<file path="src/rtl/pipe_stage_reg_pkg.sv">
`default_nettype none
// ============================================================================
//  Module  : pipe_pkg
//  Purpose : Shared constants for the MIPS pipeline inter-stage registers:
//            Tnew encodings, stall-mode selectors, bubble field values and
//            a saturating-increment helper for the performance counters.
//  Ports   : none (package)
//  Rev     : 1.0  initial release
// ============================================================================
package pipe_pkg;

   // Tnew values produced at decode: cycles until the result is available
   localparam logic [1:0] T_PC  = 2'd0;
   localparam logic [1:0] T_ALU = 2'd1;
   localparam logic [1:0] T_DM  = 2'd2;

   // Stall behaviour selectors for the STALL_MODE parameter
   localparam int STALL_HOLD   = 0;
   localparam int STALL_BUBBLE = 1;

   // Field values of a bubble (non-instruction slot)
   localparam logic       C_BUBBLE_VALID    = 1'b0;
   localparam logic       C_BUBBLE_REGWRITE = 1'b0;

   localparam int         CNT_W = 32;

   // Increment that sticks at all-ones instead of wrapping
   function automatic logic [CNT_W-1:0] sat_inc(input logic [CNT_W-1:0] v);
      return (&v) ? v : v + 1'b1;
   endfunction

endpackage
`default_nettype wire

</file>
<file path="src/rtl/pipe_stage_reg_perf_cnt.sv">
`default_nettype none
// ============================================================================
//  Module  : pipe_perf_cnt
//  Purpose : 32-bit saturating event counter with synchronous clear.
//            Clear has priority over increment.
//  Ports   : clk   - clock
//            clr   - synchronous clear
//            inc   - count this cycle
//            cnt_o - counter value
//  Rev     : 1.0  initial release
// ============================================================================
module pipe_perf_cnt
   import pipe_pkg::*;
(
   input  logic             clk,
   input  logic             clr,
   input  logic             inc,
   output logic [CNT_W-1:0] cnt_o
);

   logic [CNT_W-1:0] r_cnt;

   always_ff @(posedge clk) begin
      if (clr) begin
         r_cnt <= '0;
      end else if (inc) begin
         r_cnt <= sat_inc(r_cnt);
      end
   end

   assign cnt_o = r_cnt;

endmodule
`default_nettype wire

</file>
<file path="src/rtl/pipe_stage_reg.sv">
`default_nettype none
// ============================================================================
//  Module  : pipe_stage_reg
//  Purpose : Generic inter-stage register for the 5-stage MIPS pipeline.
//            Carries payload, valid, destination register, write enable and
//            Tnew. Priority per edge: reset > flush > stall > load.
//            Optional perf counters enabled by macro PIPE_STAGE_PERF_EN;
//            when undefined both counter ports read 0.
//  Ports   : clk, reset          - clock, sync active-high reset
//            stall, flush        - hazard unit controls
//            valid_i..tnew_i     - upstream entry
//            valid_o..tnew_o     - registered entry
//            fwd_rdy_o           - entry can forward its result now
//            stall_cnt_o         - cycles stalled (not flushed)
//            bubble_cnt_o        - bubbles written (flush/bubble-stall/invalid)
//  Rev     : 1.0  initial release
// ============================================================================
module pipe_stage_reg
   import pipe_pkg::*;
#(
   parameter int DATA_W     = 128,
   parameter int ADDR_W     = 5,
   parameter int TNEW_W     = 2,
   parameter int DEC_TNEW   = 1,
   parameter int STALL_MODE = 0
)(
   input  logic              clk,
   input  logic              reset,
   input  logic              stall,
   input  logic              flush,
   input  logic              valid_i,
   input  logic [DATA_W-1:0] data_i,
   input  logic [ADDR_W-1:0] a3_i,
   input  logic              regwrite_i,
   input  logic [TNEW_W-1:0] tnew_i,
   output logic              valid_o,
   output logic [DATA_W-1:0] data_o,
   output logic [ADDR_W-1:0] a3_o,
   output logic              regwrite_o,
   output logic [TNEW_W-1:0] tnew_o,
   output logic              fwd_rdy_o,
   output logic [31:0]       stall_cnt_o,
   output logic [31:0]       bubble_cnt_o
);

   logic              r_valid;
   logic [DATA_W-1:0] r_data;
   logic [ADDR_W-1:0] r_a3;
   logic              r_regwrite;
   logic [TNEW_W-1:0] r_tnew;

   logic              w_hold;
   logic              w_bubble;
   logic [TNEW_W-1:0] w_tnew_next;

   // Hold only applies in HOLD mode and only if not overridden by flush
   assign w_hold   = stall && !flush && (STALL_MODE == STALL_HOLD);

   // Bubble sources: flush, a bubble-mode stall, or an invalid upstream slot
   assign w_bubble = flush
                  || (stall && (STALL_MODE == STALL_BUBBLE))
                  || (!stall && !valid_i);

   // Saturating decrement: a Tnew of 0 stays 0
   assign w_tnew_next = ((DEC_TNEW != 0) && (tnew_i != '0))
                      ? tnew_i - TNEW_W'(1)
                      : tnew_i;

   always_ff @(posedge clk) begin
      if (reset) begin
         r_valid    <= 1'b0;
         r_data     <= '0;
         r_a3       <= '0;
         r_regwrite <= 1'b0;
         r_tnew     <= '0;
      end else if (w_hold) begin
         r_valid    <= r_valid;
         r_data     <= r_data;
         r_a3       <= r_a3;
         r_regwrite <= r_regwrite;
         r_tnew     <= r_tnew;
      end else if (w_bubble) begin
         r_valid    <= C_BUBBLE_VALID;
         r_data     <= '0;
         r_a3       <= '0;
         r_regwrite <= C_BUBBLE_REGWRITE;
         r_tnew     <= '0;
      end else begin
         r_valid    <= 1'b1;
         r_data     <= data_i;
         r_a3       <= a3_i;
         r_regwrite <= regwrite_i;
         r_tnew     <= w_tnew_next;
      end
   end

   assign valid_o    = r_valid;
   assign data_o     = r_data;
   assign a3_o       = r_a3;
   assign regwrite_o = r_regwrite;
   assign tnew_o     = r_tnew;

   // $zero is never a forwarding source, and bubbles carry valid=0
   assign fwd_rdy_o  = r_valid && r_regwrite && (r_a3 != '0) && (r_tnew == '0);

`ifdef PIPE_STAGE_PERF_EN
   logic w_stall_inc;

   // Reset is handled by the counters' clear, which takes priority
   assign w_stall_inc = stall && !flush;

   pipe_perf_cnt u_stall_cnt (
      .clk   (clk),
      .clr   (reset),
      .inc   (w_stall_inc),
      .cnt_o (stall_cnt_o)
   );

   pipe_perf_cnt u_bubble_cnt (
      .clk   (clk),
      .clr   (reset),
      .inc   (w_bubble),
      .cnt_o (bubble_cnt_o)
   );
`else
   assign stall_cnt_o  = 32'd0;
   assign bubble_cnt_o = 32'd0;
`endif

endmodule
`default_nettype wire

</file>
<file path="config.mk">
export PLATFORM = asap7
export DESIGN_NAME = pipe_stage_reg
export DESIGN_NICKNAME = d
export VERILOG_FILES = /design/src/rtl/pipe_stage_reg_pkg.sv /design/src/rtl/pipe_stage_reg_perf_cnt.sv /design/src/rtl/pipe_stage_reg.sv
export SDC_FILE = /design/constraint.sdc
export NUM_CORES = 1
export LEC_CHECK = 0
export BUFFER_PORTS_ARGS = -buffer_cell BUFx4_ASAP7_75t_R
export CAP_MARGIN = 20
export CORE_MARGIN = 1
export CORE_UTILIZATION = 40
export CORNER = BC
export CTS_CLUSTER_DIAMETER = 50
export DETAILED_ROUTE_END_ITERATION = 10
export PLACE_DENSITY_LB_ADDON = 0.1
export RECOVER_POWER = 25
export SLEW_MARGIN = 30
export SYNTH_ARGS = -nofsm -noshare
export SYNTH_HDL_FRONTEND = slang
export SYNTH_SLANG_ARGS = --single-unit
</file>
<file path="constraint.sdc">
# times in ps, capacitances in fF
create_clock -name clk -period 290 [get_ports clk]
set_input_delay 29 -clock clk [delete_from_list [all_inputs] [get_ports clk]]
set_output_delay 29 -clock clk [all_outputs]
set_load 1 [all_outputs]
</file>
==> results of run 1 <==
==> registers in the layout, summed over array words and instances, names as in the netlist <==
signal,cells
valid_o,1
tnew_o,2
a3_o,5
data_o,128
regwrite_o,1
==> per-stage QoR <==
stage          instance area, um2  hold slack [ps]  worst slack, ps  total power, W  instances
2_1_floorplan                 102             40.9              164        0.000922        909
3_3_place_gp                  123             55.5             94.4        0.000997       1165
3_5_place_dp                  123             55.4             97.3        0.000996       1165
4_1_cts                       139             7.37             80.0         0.00186       1331
5_1_grt                       139             5.99             75.3         0.00189       1332
6_report                      139             9.00             83.5         0.00184       1332
==> area by class of cell <==
class	instances	area, um2
multi-input cells	413	40.1
fillers	1332	102
well taps	114	3.32
repair buffers	433	40.6
clock inverters	7	0.598
tie cells	64	2.80
flip-flops and latches	137	39.9
inverters	142	6.30
clock buffers	22	5.15
==> cells in the mapped netlist <==
cell | count | area (um2)
INVx1 | 140 | 6.12
AND3x1 | 138 | 12.1
DFFHQNx1 | 137 | 39.9
AND4x1 | 136 | 13.9
OA21x2 | 135 | 13.8
BUFx2 | 127 | 9.26
BUFx6f | 12 | 1.75
BUFx3 | 8 | 0.700
BUFx4f | 5 | 0.583
AND5x1 | 2 | 0.233
AO21x1 | 2 | 0.175
BUFx12f | 1 | 0.262
INVx2 | 1 | 0.0583
INVx3 | 1 | 0.0729
TIELOx1 | 1 | 0.0437
==> timing repair <==
item,CTS,global route
hold buffers,137,0
hold endpoints to repair,136,0
setup buffers,0,0
==> critical path: stages, from the launching register on <==
cell	delay [ps]
DFFHQNx1	38
AND5x1	23
INVx1	7
AND5x1	30
BUFx4	19
==> metal layers <==
layer,global-route usage,up-vias
M7,0,-
M6,0,0
M5,0.0345,0
M4,0.0491,194
M3,0.175,600
M2,0.238,4407
M1,-,3463
==> where the power goes <==
part	internal (W)	switching, W	leakage, nW
registers	0.000733	0.00000421	22.5
logic	0.000152	0.000126	66.5
clock network	0.000523	0.000306	5.47
total	0.00141	0.000436	94.5
==> cells by family (layout without fill, tap and decap cells) <==
family                 Yosys count  count (layout)
AO/OA/AOI/OAI                  137             137
buffers and inverters          295             604
flip-flops                     137             137
other                            1              64
AND/OR/NAND/NOR                276             276
==> worst max-delay path by stage <==
stage,startpoint,endpoint,depth (start not counted)
after CTS,a3_o[3],fwd_rdy_o,4
after global routing,a3_o[3],fwd_rdy_o,4
after detailed placement,stall,data_o[118],4
after floorplan,flush,data_o[100],6
final,a3_o[3],fwd_rdy_o,4
after global placement,stall,data_o[15],4
==> metrics.txt, run 1 <==
outcome=complete, no violations; WS Path Type=flop to output port; DRC errors left=0; max-slew violations=0; Fmax=roughly 4800 MHz; setup TNS=0 ps; row count=57; first-pass GRT wire length=4130 um; CTS Buf Count=17; Worst-Margin Slew=between 150 and 200 ps; Reg clk slew, reported paths=14 ps; Worst Path Required=approximately 260 ps; most frequent cells in the layout=278 x BUFx4, 144 x BUFx2, 139 x INVx1; worst-path fanout max=2; uppermost layer routed=M5; Starting Density=0.411; Vias=8664; P_leak=between 90 and 100 nW; number of top-level pins=about 340; Clock Sinks=about 140; global placement routability congestion=about 0.54; Synth Area per Inst=roughly 0.12 um2; clock tree skew after final layout=0 ps; DPL Wire Length=around 1800 um; VDD IR max=~4.9 mV; Final setup viols=0; root buf cell=BUFx4; Core Area=between 200 and 250 um2; Final nets=roughly 1300; Die Y=17.7 um; Mapped Cells=846; Worst setup SP type=flop; DRT antenna net count=0; post-synthesis simple-gate area fraction=0.265; gr usage total=0.100; total grt overflow=0; Longest Clk Path Bufs=2; worst rel slew slack=0.454; Synthesis Warnings=1; H-tree Lvls=4; Via density=around 6.5; Critical Path Sink Type=output port; pin count of the biggest net entering global routing=slightly below 90; R2R Setup Slk=200 ps; largest family of logic cells by synthesized area=simple AND/OR/NAND/NOR gates; TritonCTS clock tree=built; vias in the first global route=around 8000; 1st-iter DRT viols=about 140; wire length on M4=roughly 300 um; area grow syn2layout=40.3%; share of layout cells above drive strength 1=0.493; Reg2Reg Depth=3; Worst R2R End=a3_o[3]; Clk Latency, worst-skew pair=around 61 ps; die width=about 18 um; post-synthesis xor/xnor area fraction=0; adder-cell share of the synthesized area=0; Hold EP=data_o[7]; Fin. Hold Viols=0; routed len/inst=between 2 and 2.5 um; setup repair after global routing missed its margin=false; I/O Buffers=~280; drt pass-1 iters=4; Max Cap Viol=0; Hold Crit Depth=4; wl on M2=between 1000 and 1500 um; antenna cells=0; M3 routed WL=approximately 1100 um; sequential fraction of the synthesis area=0.404; Compound-Gate Fraction of Synth Area=0.141; distinct cell type count after synthesis=15; Power Dens Cells=about 13000 nW/um2; routed wire length=about 2700 um; Yosys reg bits=137; Post-Route Utilization=0.576; commonest non-fill, non-tap cell in the layout=BUFx4; WP data arrival=178 ps; Worst R2R Start=a3_o[3]; Hold Path Class=primary input to flop; die area=314 um2; CTS resizes=0; Final Cycle Share=0.712; Cell Area, Synth=just under 100 um2; min cycle time layout=about 210 ps; worst hold start=data_i[7]
(Power assumes the default switching activity.)
==> inputs of run 2 (changes only) <==
--- a/config.mk
+++ b/config.mk
@@ -5,6 +5,7 @@
 export SDC_FILE = /design/constraint.sdc
 export NUM_CORES = 1
 export LEC_CHECK = 0
+export ABC_AREA = 1
 export BUFFER_PORTS_ARGS = -buffer_cell BUFx4_ASAP7_75t_R
 export CAP_MARGIN = 20
 export CORE_MARGIN = 1
==> constraint.sdc (replaced) <==
# times in ps, capacitances in fF
create_clock -name clk -period 200 [get_ports clk]
set_input_delay 20 -clock clk [delete_from_list [all_inputs] [get_ports clk]]
set_output_delay 20 -clock clk [all_outputs]
set_load 1 [all_outputs]
==> run 2 against run 1 <==
Effect of this change: routed wire length shrank 9.8%; clock power grew 65%; power grew 60%; utilization grew 9.1 points; count of clock-buffer cells in the layout grew 3; design area grew 16%; global-route usage shrank 1.2 points; sequential power grew 45%; clock skew is the same; critical endpoint unchanged.
==> metrics.txt, run 2 <==
largest family of logic cells by synthesized area=compound AO/OA/AOI/OAI gates; worst hold start=data_i[114]; Yosys reg bits=137 (unchanged); gr usage total=0.0885 (-0.0119); pin count of the biggest net entering global routing=42 (-52%); area grow syn2layout=63.0%; Clk Latency, worst-skew pair=61 ps (about the same); vias in the first global route=7231 (-8.7%); Worst setup SP type=flop; area leader, netlist=DFFHQNx1; adder-cell share of the synthesized area=0 (unchanged); Longest Clk Path Bufs=2 (unchanged); VDD IR max=7.06 mV (+43%); Fmax=about 5400 MHz; ranking of synthesized cells by area=DFFHQNx1 41%, AOI22x1 20%, NOR2x2 16%; clock tree skew after final layout=0 ps (unchanged); number of flip-flops in the largest register=128 (unchanged); Final setup viols=0 (unchanged); Fin. Hold Viols=0 (unchanged); Setup crit start=tnew_o[0]; routed wire length=2420 um (-9.8%); TritonCTS clock tree=built; Worst-Margin Slew=123 ps (-51.5 ps); drt pass-1 iters=2 (-2); Cell Chain, Critical Path=INVx1 -> OR4x1 -> AOI21x1 -> BUFx4; setup repair after global routing missed its margin=false; Max Cap Viol=0 (unchanged); Worst R2R Start=a3_o[4]; setup TNS=0 ps (unchanged); DRC errors left=0 (unchanged); global placement routability congestion=0.544 (about the same); number of top-level pins=343 (unchanged); Compound-Gate Fraction of Synth Area=0.203 (+0.0618); total power=0.00296 W (+60%); Worst Path Required=180 ps (-81 ps); Die Y=17.7 um (-0.15%); Via density=5.49 (-16%); ys flop type=DFFHQNx1; Top delay family on crit path=flip-flops; Buf/Inv on CP=2 (unchanged); post-synthesis simple-gate area fraction=0.195 (-0.0701); commonest non-fill, non-tap cell in the layout=BUFx2; most frequent cells in the layout=432 x BUFx2, 278 x BUFx4, 139 x INVx1; Critical Path Sink Type=output port; row count=57 (unchanged); most frequent cell after synthesis=INVx1; WS Path Type=flop to output port; Post-synth top cells=138 x INVx1, 137 x DFFHQNx1, 134 x AOI22x1; Synth top area share=0.405 (+0.00131); antenna cells=0 (unchanged); distinct cell type count after synthesis=16 (+1); Vias=8217 (-5.2%); post-synthesis xor/xnor area fraction=0 (unchanged); DPL Wire Length=1670 um (-6.8%); Cell Area, Synth=98.6 um2 (-0.32%); pre-CTS WS=43.5 ps (-53.9 ps); WP data arrival=167 ps (-11 ps); die area=313 um2 (-0.29%); worst rel slew slack=0.615 (+0.161); min cycle time layout=approximately 190 ps; sequential fraction of the synthesis area=0.405 (+0.00131); die width=17.7 um (-0.15%); Mapped Cells=668 (-21%); root buf cell=BUFx4; Synthesis Warnings=1 (unchanged); Reg clk slew, reported paths=12 ps (-2 ps); Final Cycle Share=0.933; share of layout cells above drive strength 1=0.629 (+0.136); worst-path fanout max=3 (+1); 1st-iter DRT viols=93 (-33%); I/O Buffers=278 (unchanged); Hold Path Class=primary input to flop; CP max stage delay=36 ps (-2 ps); Core Area=241 um2 (unchanged); first-pass GRT wire length=3590 um (-13%); routed len/inst=1.62 um (-20%); outcome=complete, no violations; Synth Area per Inst=0.148 um2 (+26%); max-slew violations=0 (unchanged); total grt overflow=0 (unchanged); Power Dens Cells=18400 nW/um2 (+38%); CTS Buf Count=17 (unchanged); final critical-path setup slack=13.4 ps (-70.1 ps); Starting Density=0.409 (-0.00133); H-tree Lvls=4 (unchanged); Clock Sinks=137 (unchanged); Final nets=1512 (+12%); ys async rst share=0 (unchanged); DRT antenna net count=0 (unchanged); CP max stage cell=DFFHQNx1; P_leak=109 nW (+15%)
[run 2: final timing paths]
| kind | end | slack [ps] | cells past startpoint |
|---|---|---|---|
| max | fwd_rdy_o | 13 | 4 |
| min | data_o[114] | 2 | 5 |
| max reg2reg | a3_o[4] | 92 | 5 |
| min reg2reg | data_o[122] | 47 | 3 |
[run 2: cell families (layout without fill, tap and decap cells)]
| kind of cell | Yosys count | count (layout) |
|---|---|---|
| other | 1 | 64 |
| AO/OA/AOI/OAI | 138 | 138 |
| buffers and inverters | 249 | 901 |
| AND/OR/NAND/NOR | 143 | 143 |
| flip-flops | 137 | 137 |
[run 2: metrics by stage]
step	utilization	std cells	cell area [um2]	hold WS [ps]
finish	0.667	1497	161	2.00
global route	0.667	1497	161	0.0458
CTS	0.606	1292	146	-26.0
detailed placement	0.512	1043	123	39.5
global placement	0.512	1043	123	39.4
floorplan	-	731	101	20.9
[run 2: power by group]
group          leakage, nW  internal, W  total, W  switching [W]
clock network         6.51     0.000901   0.00137       0.000467
registers             22.5      0.00106   0.00107     0.00000624
logic                 79.7     0.000286  0.000521       0.000235
[run 2: per-layer routing]
metal	vias up	wire (um)	global-route usage	part of all wire
M3	523	1090	0.151	0.45
M2	4121	905	0.193	0.37
M5	0	141	0.0431	0.058
M7	-	0	0	0
M6	0	0	0	0
M4	188	278	0.0550	0.11
M1	3385	-	-	-
[run 2: layout make-up]
class | instances | area [um2]
Clock inverter | 6 | 0.846
Tie cell | 64 | 2.80
Timing Repair Buffer | 730 | 62.5
Fill cell | 1231 | 80.3
Multi-Input combinational cell | 281 | 39.1
Sequential cell | 137 | 39.9
Tap cell | 114 | 3.32
Inverter | 140 | 6.14
Clock buffer | 25 | 6.09
[run 2: tightest hold or removal path, stage by stage]
cell	delay [ps]
BUFx2	11
BUFx4	17
BUFx2	13
AOI22x1	7
NOR2x2	6
[run 2: what timing repair did]
item | 4_1_cts | 5_1_grt
hold buffers | 218 | 205
gates resized for setup | 0 | 0
endpoints found under the hold margin | 137 | 70
endpoints found under the setup margin | 0 | 0
setup buffers | 0 | 0
==> inputs of run 3 (changes only) <==
--- a/config.mk
+++ b/config.mk
@@ -11,11 +11,12 @@
 export CORE_MARGIN = 1
 export CORE_UTILIZATION = 40
 export CORNER = BC
+export CTS_BUF_LIST = BUFx4_ASAP7_75t_R BUFx8_ASAP7_75t_R
 export CTS_CLUSTER_DIAMETER = 50
 export DETAILED_ROUTE_END_ITERATION = 10
 export PLACE_DENSITY_LB_ADDON = 0.1
-export RECOVER_POWER = 25
 export SLEW_MARGIN = 30
 export SYNTH_ARGS = -nofsm -noshare
 export SYNTH_HDL_FRONTEND = slang
 export SYNTH_SLANG_ARGS = --single-unit
+export TNS_END_PERCENT = 50
==> run 3 against run 2 <==
Effect of this change: maximum frequency rose by 1.9%; critical path depth is the same; register-to-register slack improved by 13 ps; power down 17%; utilization fell by 3.6 points; sequential power hardly changed.
==> metrics.txt, run 3 (synthesized netlist as in run 2, its figures left out) <==
Reg2Reg Depth=4 (-1); CP max stage cell=DFFHQNx1; Buf/Inv on CP=2 (unchanged); Cell Chain, Critical Path=INVx1 -> OR4x1 -> AOI21x1 -> BUFx4; Via density=5.50 (+0.27%); P_sw=0.000682 W (-3.6%); antenna cells=0 (unchanged); Reg clk slew, reported paths=14 ps (+2 ps); CP max stage delay=36 ps (about the same); CP endpoint=fwd_rdy_o; placed cell area=123 um2 (unchanged); Flop pwr share=0.436 (+0.075); setup TNS=0 ps (unchanged); outcome=complete, no violations; Fin. Hold Viols=0 (unchanged); first-pass GRT wire length=3590 um (about the same); Fmax=5460 MHz (+1.9%); Clk network pwr share=0.357 (-0.105); setup repair after global routing missed its margin=false; max-slew violations=0 (unchanged); M3 routed WL=1050 um (-3.7%); Hold Path Class=primary input to flop; Post-CTS Hold Fix Bufs=217 (-0.46%); Final Cycle Share=0.915 (-0.0177); Worst Path Required=180 ps (about the same); worst-path fanout max=3 (unchanged); Logic pwr share=0.207 (+0.031); P_leak=96.6 nW (-11%); routed wire length=2370 um (-2.1%); worst rel slew slack=0.673 (+0.0586); commonest non-fill, non-tap cell in the layout=BUFx2; wire length on M4=254 um (-8.6%); total grt overflow=0 (unchanged); drt pass-1 iters=4 (+2); Max Cap Viol=0 (unchanged); TritonCTS clock tree=built; gr usage total=0.0885 (about the same); Sw Ratio=0.279 (+0.0397); Worst setup SP type=flop; Longest Clk Path Bufs=2 (unchanged); WP data arrival=163 ps (-4 ps); postcts setup bufs=0 (unchanged); routed len/inst=1.68 um (+4.1%); Power Dens Cells=16100 nW/um2 (-13%); 1st-iter DRT viols=72 (-23%); pin count of the biggest net entering global routing=42 (unchanged); Final nets=1423 (-5.9%); Starting Density=0.409 (unchanged); share of layout cells above drive strength 1=0.605 (-0.0240); Clk Latency, worst-skew pair=56 ps (-4 ps); fill count=1245 (+1.1%); wl on M2=906 um (+0.11%); min cycle time layout=183 ps (-3.54 ps); Die Y=17.7 um (unchanged); die width=17.7 um (unchanged); VDD IR max=5.48 mV (-22%); Final setup viols=0 (unchanged); internal cell power=0.00176 W (-22%); Top delay family on crit path=flip-flops; number of flip-flops in the largest register=128 (unchanged); final instance area=152 um2 (-5.4%); Vias=7749 (-5.7%); Worst R2R Start=a3_o[4]; CTS resizes=0 (unchanged); vias in the first global route=7194 (-0.51%); H-tree Lvls=4 (unchanged); total power=0.00244 W (-17%); root buf cell=BUFx4; Stages on worst setup path=4 (unchanged); row count=57 (unchanged); Worst-Margin Slew=104 ps (-18.8 ps); DRC errors left=0 (unchanged); global placement routability congestion=0.544 (unchanged); Setup crit start=tnew_o[0]; number of top-level pins=343 (unchanged); Worst R2R End=a3_o[4]; Clock Sinks=137 (unchanged); DRT antenna net count=0 (unchanged); R2R Setup Slk=105 ps (+13 ps); Critical Path Sink Type=output port; Core Area=241 um2 (unchanged); DPL Wire Length=1670 um (unchanged); most frequent cells in the layout=334 x BUFx2, 279 x BUFx4, 138 x INVx1; die area=313 um2 (unchanged); I/O Buffers=278 (unchanged); clock tree skew after final layout=0 ps (unchanged); CTS Buf Count=17 (unchanged); area grow syn2layout=54.2%; WS Path Type=flop to output port
run 3: cell count changes in the layout (fill, tap and decap cells not counted), moves of 2 or more:
cell	change
INVx4	+5
INVx2	+3
BUFx8	+16
BUFx3	+6
BUFx12	-2
BUFx6f	+2
BUFx10	-16
BUFx2	-98
BUFx24	-5
run 3: how the worst min path moves through the flow:
stage,from,to,slack [ps],cells after the start
final,data_i[29],data_o[29],3,5
after CTS,data_i[127],data_o[127],-22,3
after detailed placement,data_i[87],data_o[87],40,3
after global routing,data_i[29],data_o[29],0.03,5
after global placement,data_i[81],data_o[81],39,3
after floorplan,a3_i[4],a3_o[4],21,2
run 3: cell type report:
class                           count  area [um2]  area share
Tie cell                           64        2.80      0.0184
Tap cell                          114        3.32      0.0219
Multi-Input combinational cell    281        39.2       0.258
Clock inverter                     13        1.40     0.00921
Timing Repair Buffer              641        56.2       0.370
Inverter                          140        6.15      0.0405
Sequential cell                   137        39.9       0.263
Clock buffer                       18        3.00      0.0198
run 3: power groups by stage:
stage	clock network [W]	logic (W)	registers, W
floorplan	0	0.000261	0.00110
global placement	0	0.000369	0.00110
detailed placement	0	0.000368	0.00110
CTS	0.000892	0.000456	0.00107
global route	0.000923	0.000527	0.00107
finish	0.000872	0.000506	0.00107
run 3: layer usage:
layer | vias to the layer above | part of all wire | global-route usage
M1 | 3206 | - | -
M2 | 3878 | 0.38 | 0.195
M3 | 471 | 0.45 | 0.151
M4 | 192 | 0.11 | 0.0518
M5 | 2 | 0.064 | 0.0430
M6 | 0 | 0 | 0
M7 | - | 0 | 0
run 3: worst reg2reg max path, delay by kind of cell, from the launching register on:
kind	cells	stage delay, ps
DFF	1	41
buffers and inverters	2	29
AOI/OAI and AO/OA	1	13
and+or+nand+nor	1	9
run 3: through the flow:
step	cells	hold WS [ps]	utilization	setup slack [ps]
finish	1408	2.85	0.631	16.9
global route	1408	0.0253	0.631	6.72
CTS	1291	-22.2	0.596	13.4
detailed placement	1043	39.5	0.512	43.5
global placement	1043	39.4	0.512	41.8
floorplan	731	20.9	-	86.6
